<file path="config.mk">
export PLATFORM = asap7
export DESIGN_NAME = morse_symbol_decoder
export DESIGN_NICKNAME = d
export VERILOG_FILES = /design/src/rtl/morse_symbol_decoder.sv
export SDC_FILE = /design/constraint.sdc
export NUM_CORES = 1
export LEC_CHECK = 0
export BUFFER_PORTS_ARGS = -buffer_cell BUFx2_ASAP7_75t_R
export CAP_MARGIN = 20
export CORE_ASPECT_RATIO = 0.5
export CORE_MARGIN = 1.2
export CORE_UTILIZATION = 58
export CORNER = BC
export CTS_CLUSTER_DIAMETER = 20
export DETAILED_ROUTE_END_ITERATION = 6
export GPL_TIMING_DRIVEN = 1
export PLACE_DENSITY = 0.86
export RECOVER_POWER = 50
export SLEW_MARGIN = 20
export SYNTH_ARGS = -nofsm -noshare
export SYNTH_HDL_FRONTEND = slang
export SYNTH_SLANG_ARGS = --single-unit
</file>
<file path="constraint.sdc">
# times in ps, capacitances in fF
create_clock -name clk -period 340 [get_ports clk]
set_input_delay 85 -clock clk [delete_from_list [all_inputs] [get_ports clk]]
set_output_delay 85 -clock clk [all_outputs]
set_load 5 [all_outputs]
</file>
<file path="src/rtl/morse_symbol_decoder.sv">
// morse_symbol_decoder
//   Groups Morse dots/dashes from the input processor into one letter and
//   decodes it to uppercase ASCII (A-Z, 0-9) when a short space arrives.
//   Optional feature macro: MORSE_WORD_SPACE_EN (emit 0x20 after WORD_GAP
//   consecutive spaces following a letter).
// Ports:
//   clk, rst        clock, asynchronous active-high reset
//   sym_in[1:0]     00 dot, 01 dash, 11 short space, 10 ignored
//   sym_valid       sym_in qualifier
//   char_out[7:0]   decoded character, held between pulses
//   char_valid      one-cycle pulse, char_out valid
//   char_err        pulse with char_valid for undecodable/overflowed letters
//   sym_count[2:0]  symbols currently buffered
//   busy            letter being collected (COLLECT or OVERFLOW)
module morse_symbol_decoder #(
  parameter int unsigned MAX_SYMS = 5,
  parameter int unsigned WORD_GAP = 4
) (
  input  logic       clk,
  input  logic       rst,
  input  logic [1:0] sym_in,
  input  logic       sym_valid,
  output logic [7:0] char_out,
  output logic       char_valid,
  output logic       char_err,
  output logic [2:0] sym_count,
  output logic       busy
);

  localparam int unsigned CNT_W = 3;
  localparam logic [7:0]  CH_ERR = 8'h3F;

  if (MAX_SYMS < 1 || MAX_SYMS > 7 || WORD_GAP < 2 || WORD_GAP > 15) begin : g_param_check
    $error("morse_symbol_decoder: MAX_SYMS or WORD_GAP out of range");
  end

  typedef enum logic [1:0] {S_IDLE, S_COLLECT, S_OVERFLOW, S_GAP} state_t;

  state_t               state_q, state_d;
  logic [MAX_SYMS-1:0]  buf_q, buf_d;
  logic [CNT_W-1:0]     cnt_q, cnt_d;
  logic                 pend_q, pend_d;
  logic [7:0]           pend_char_q, pend_char_d;
  logic                 pend_err_q, pend_err_d;
  logic [7:0]           dec_char;
  logic                 is_mark, is_space;
`ifdef MORSE_WORD_SPACE_EN
  logic [3:0]           gap_q, gap_d;
`endif

  // ITU Morse lookup; pattern is right-aligned, first symbol MSB-most, dash=1
  function automatic logic [7:0] morse_lut(input logic [2:0] len, input logic [4:0] pat);
    logic [7:0] ch;
    ch = CH_ERR;
    case ({len, pat})
      {3'd2, 5'b00001}: ch = "A";
      {3'd4, 5'b01000}: ch = "B";
      {3'd4, 5'b01010}: ch = "C";
      {3'd3, 5'b00100}: ch = "D";
      {3'd1, 5'b00000}: ch = "E";
      {3'd4, 5'b00010}: ch = "F";
      {3'd3, 5'b00110}: ch = "G";
      {3'd4, 5'b00000}: ch = "H";
      {3'd2, 5'b00000}: ch = "I";
      {3'd4, 5'b00111}: ch = "J";
      {3'd3, 5'b00101}: ch = "K";
      {3'd4, 5'b00100}: ch = "L";
      {3'd2, 5'b00011}: ch = "M";
      {3'd2, 5'b00010}: ch = "N";
      {3'd3, 5'b00111}: ch = "O";
      {3'd4, 5'b00110}: ch = "P";
      {3'd4, 5'b01101}: ch = "Q";
      {3'd3, 5'b00010}: ch = "R";
      {3'd3, 5'b00000}: ch = "S";
      {3'd1, 5'b00001}: ch = "T";
      {3'd3, 5'b00001}: ch = "U";
      {3'd4, 5'b00001}: ch = "V";
      {3'd3, 5'b00011}: ch = "W";
      {3'd4, 5'b01001}: ch = "X";
      {3'd4, 5'b01011}: ch = "Y";
      {3'd4, 5'b01100}: ch = "Z";
      {3'd5, 5'b11111}: ch = "0";
      {3'd5, 5'b01111}: ch = "1";
      {3'd5, 5'b00111}: ch = "2";
      {3'd5, 5'b00011}: ch = "3";
      {3'd5, 5'b00001}: ch = "4";
      {3'd5, 5'b00000}: ch = "5";
      {3'd5, 5'b10000}: ch = "6";
      {3'd5, 5'b11000}: ch = "7";
      {3'd5, 5'b11100}: ch = "8";
      {3'd5, 5'b11110}: ch = "9";
      default:          ch = CH_ERR;
    endcase
    return ch;
  endfunction

  // Bits above the stored length are always zero, so truncation is safe
  assign dec_char = morse_lut(cnt_q, 5'(buf_q));
  assign is_mark  = sym_valid && !sym_in[1];
  assign is_space = sym_valid && (sym_in == 2'b11);

  // Next-state: letter collection and emission scheduling
  always_comb begin
    state_d     = state_q;
    buf_d       = buf_q;
    cnt_d       = cnt_q;
    pend_d      = 1'b0;
    pend_char_d = pend_char_q;
    pend_err_d  = 1'b0;
`ifdef MORSE_WORD_SPACE_EN
    gap_d       = gap_q;
`endif
    case (state_q)
      S_IDLE, S_GAP: begin
        if (is_mark) begin
          buf_d   = MAX_SYMS'(sym_in[0]);
          cnt_d   = CNT_W'(1);
          state_d = S_COLLECT;
        end
`ifdef MORSE_WORD_SPACE_EN
        else if (is_space && state_q == S_GAP) begin
          if (gap_q != 4'hF) gap_d = gap_q + 4'd1;
          // Counter passes WORD_GAP-1 only once per gap, so one space char
          if (gap_q == 4'(WORD_GAP - 1)) begin
            pend_d      = 1'b1;
            pend_char_d = 8'h20;
          end
        end
`endif
      end
      S_COLLECT: begin
        if (is_mark) begin
          if (cnt_q == CNT_W'(MAX_SYMS)) begin
            state_d = S_OVERFLOW;
          end else begin
            buf_d = (buf_q << 1) | MAX_SYMS'(sym_in[0]);
            cnt_d = cnt_q + CNT_W'(1);
          end
        end else if (is_space) begin
          pend_d      = 1'b1;
          pend_char_d = dec_char;
          pend_err_d  = (dec_char == CH_ERR);
          buf_d       = '0;
          cnt_d       = '0;
          state_d     = S_GAP;
`ifdef MORSE_WORD_SPACE_EN
          gap_d       = 4'd0;
`endif
        end
      end
      S_OVERFLOW: begin
        if (is_space) begin
          pend_d      = 1'b1;
          pend_char_d = CH_ERR;
          pend_err_d  = 1'b1;
          buf_d       = '0;
          cnt_d       = '0;
          state_d     = S_GAP;
`ifdef MORSE_WORD_SPACE_EN
          gap_d       = 4'd0;
`endif
        end
      end
      default: state_d = S_IDLE;
    endcase
  end

  // State, buffer and output registers
  always_ff @(posedge clk or posedge rst) begin
    if (rst) begin
      state_q     <= S_IDLE;
      buf_q       <= '0;
      cnt_q       <= '0;
      pend_q      <= 1'b0;
      pend_char_q <= 8'h00;
      pend_err_q  <= 1'b0;
      char_out    <= 8'h00;
      char_valid  <= 1'b0;
      char_err    <= 1'b0;
      busy        <= 1'b0;
    end else begin
      state_q     <= state_d;
      buf_q       <= buf_d;
      cnt_q       <= cnt_d;
      pend_q      <= pend_d;
      pend_char_q <= pend_char_d;
      pend_err_q  <= pend_err_d;
      char_valid  <= pend_q;
      char_err    <= pend_q & pend_err_q;
      if (pend_q) char_out <= pend_char_q;
      busy        <= (state_d == S_COLLECT) || (state_d == S_OVERFLOW);
    end
  end

`ifdef MORSE_WORD_SPACE_EN
  // Word-gap space counter
  always_ff @(posedge clk or posedge rst) begin
    if (rst) gap_q <= 4'd0;
    else     gap_q <= gap_d;
  end
`endif

  assign sym_count = cnt_q;

endmodule

</file>
==> results.txt <==
CTS Sinks: 29
R2R setup slack: 77 ps
Number of post-CTS setup repair buffers: 0
Final wirelength: 555 um
Final period utilization: 77.5%
Most frequent CP cell: OR3x1
Port bufs: 17
CTS tree: built
WS Path Type: reg -> reg
Leakage power: 17.9 nW
Htree depth: 2
Top FF cell, synth: DFFASRHQNx1
Core box area: 49.3 um^2
Hold Path Class: reg -> reg
DR top layer: M5
Post-CTS Resized: 0
Synth area leaders: DFFASRHQNx1 36%, OA21x2 6.1%, NAND2x1 5.8%
CP endpoint: pend_char_q[0]
Syn_area_per_cell: 0.130 um^2
Worst r2r src: sym_count[0]
Total Routing Usage GR: 7.35%
Post-synth top cells: 29 x DFFASRHQNx1, 26 x INVx1, 20 x NAND2x1, 18 x OA21x2, 14 x BUFx2
Post-synth top area cell: DFFASRHQNx1
Final Hold Viols: 0
Count leader, synth: DFFASRHQNx1
Largest net degree at the start of global routing: 30
M2 Wirelength: 201 um
Launch point of the worst path: sym_count[0]
Clock buffer depth: 2
Max Clock Skew: 2.20 ps
Fillers: 244
Cell Area, Synth: 30.3 um^2
Die footprint: 94.7 um^2
R2r endpoint: pend_char_q[0]
Crit-path slowest cell: DFFASRHQNx1
Root buffer cell: BUFx2
Vias: 2249
Top cell family by delay on the critical path: simple AND/OR/NAND/NOR gates
CTS Buf Count: 5
Yosys top cell area share: 36.3%
Synth cell types: 40
Share of layout cells above drive strength 1: 28.6%
CP Depth: 7
Max Cap Viol: 0
Unrepaired setup endpoints after global routing: false
DR pass1 iterations: 2
Die height: 7.51 um
WP buf/inv: 0
Slowest stage delay, CP: 77 ps
Final Wtd Congestion: 0.594
Worst setup EP type: register
Slew @ Worst Pin: 177 ps
Synth async-reset ratio: 100%
Wire per inst: 1.82 um
Vias per cell: 7.37
Initial Util: 61.3%
Final HPWL DP: 416 um
Peak Freq: 3800 MHz
Worst hold stages: 1
Slew Viols, Final: 0
Yosys reg bits: 29
Post-synthesis sequential area ratio: 36.3%
Hold buffers post-CTS: 0
Max VDD drop: 8.60 mV
WL M3: 269 um
1st-iter DRT viols: 59
Overall die width: 12.6 um
CP Cell Sequence: NOR2x1, AND5x2, OA211x2, OR3x1, OR4x1, OR3x1, OA22x2
Data required, critical path: 374 ps
Layout Area Growth over Synthesis: 9.54%
P per Cell Area: 26200 mW/mm^2
Ant. Diodes: 0
Synth Warn #: 1
Fin Hold WS: 32.8 ps
Setup TNS Final: 0 ps
Min Tclk post-route: 263 ps
Drt drc: 0
Pwr Total: 0.000870 W
Vias in the first global route: 1956
Crit path max fanout: 13
Site Rows: 18
CP startpoint kind: register
Total global routing overflow: 0
Outcome: complete, no violations
Clock Pin Slew Worst Setup and Hold Paths: 20 ps
Clock latency at the later pin of the worst-skew pair: 37 ps
Slew HR: 44.8%
First-pass GRT wire length: 918 um
M4 wire len: 74 um
Crit path DAT: 298 ps
Post-route ant nets: 0
Reg2Reg Depth: 7
Synth Instances: 232
Layout Nets: 273
IO Count: 19
Final setup violating endpoints: 0
-- flip-flops by register name, summed over array words and instances (netlist names) --
name and flops:
buf_q 5, busy 1, char_err 1, char_out 7
char_valid 1, pend_char_q 7, pend_err_q 1, pend_q 1
state_q 2, sym_count 3
-- worst min-delay path by stage --
stage | end | start
global route | char_err | pend_err_q
detailed placement | char_err | pend_err_q
CTS | char_err | pend_err_q
floorplan | char_err | pend_err_q
finish | char_err | pend_err_q
global placement | char_err | pend_err_q
-- cells in the final DEF, fill, tap and decap left out, types with 2 or more instances in the layout --
master,Yosys,layout
NOR3x1,2,2
AO21x1,11,11
OR4x1,5,5
BUFx3,3,3
AND5x1,3,3
INVx1,26,26
TIEHIx1,1,29
OAI22x1,6,6
AND2x2,8,8
OA211x2,4,4
AOI21x1,4,4
OR5x1,3,3
AND3x1,9,9
BUFx2,14,23
OA21x2,18,18
AND4x1,7,7
NAND2x1,20,20
AOI22x1,3,3
DFFASRHQNx1,29,29
OAI21x1,6,6
AO32x1,2,2
XOR2x2,3,3
OR2x2,3,3
OR3x1,12,12
AND4x2,2,2
NOR2x1,11,11
OA22x2,3,3
-- area by class of cell --
type	instances	area (um^2)	area share (%)
Multi-Input combinational cell	154	16.3	49.2
Sequential cell	29	11.0	33.2
Timing Repair Buffer	20	1.50	4.53
Tie cell	30	1.31	3.96
Inverter	28	1.30	3.91
Tap cell	36	1.05	3.17
Clock buffer	7	0.612	1.85
Clock inverter	1	0.0729	0.220
-- metrics by stage --
stage / instances / utilization [%] / setup WS [ps] / area [um^2]
final: 305 / 67.2 / 76.6 / 33.2
after detailed placement: 297 / 65.8 / 83.0 / 32.5
after floorplan: 260 / - / 116 / 31.5
after global routing: 305 / 67.2 / 70.3 / 33.2
after CTS: 305 / 67.2 / 77.5 / 33.2
after global placement: 297 / 65.8 / 86.3 / 32.5
-- logic make-up (layout without fill, tap and decap cells) --
kind of cell,after synthesis,in the layout,share of synthesized area [%]
buf+inv,47,56,9.49
compound gates,60,60,22.7
simple gates,90,90,29.0
other cells,2,30,0.289
xor+xnor,4,4,2.12
flops,29,29,36.3
-- power by group --
part | internal [W] | switching [W]
logic | 0.000221 | 0.000280
clock network | 0.0000381 | 0.0000447
registers | 0.000198 | 0.0000880
-- per-layer routing --
layer | GRT usage (%) | vias to the layer above
M5 | 1.85 | 0
M4 | 3.07 | 15
M3 | 13.6 | 171
M1 | - | 849
M6 | 0 | 0
M2 | 17.5 | 1214
M7 | 0 | -
(Power assumes the default switching activity.)
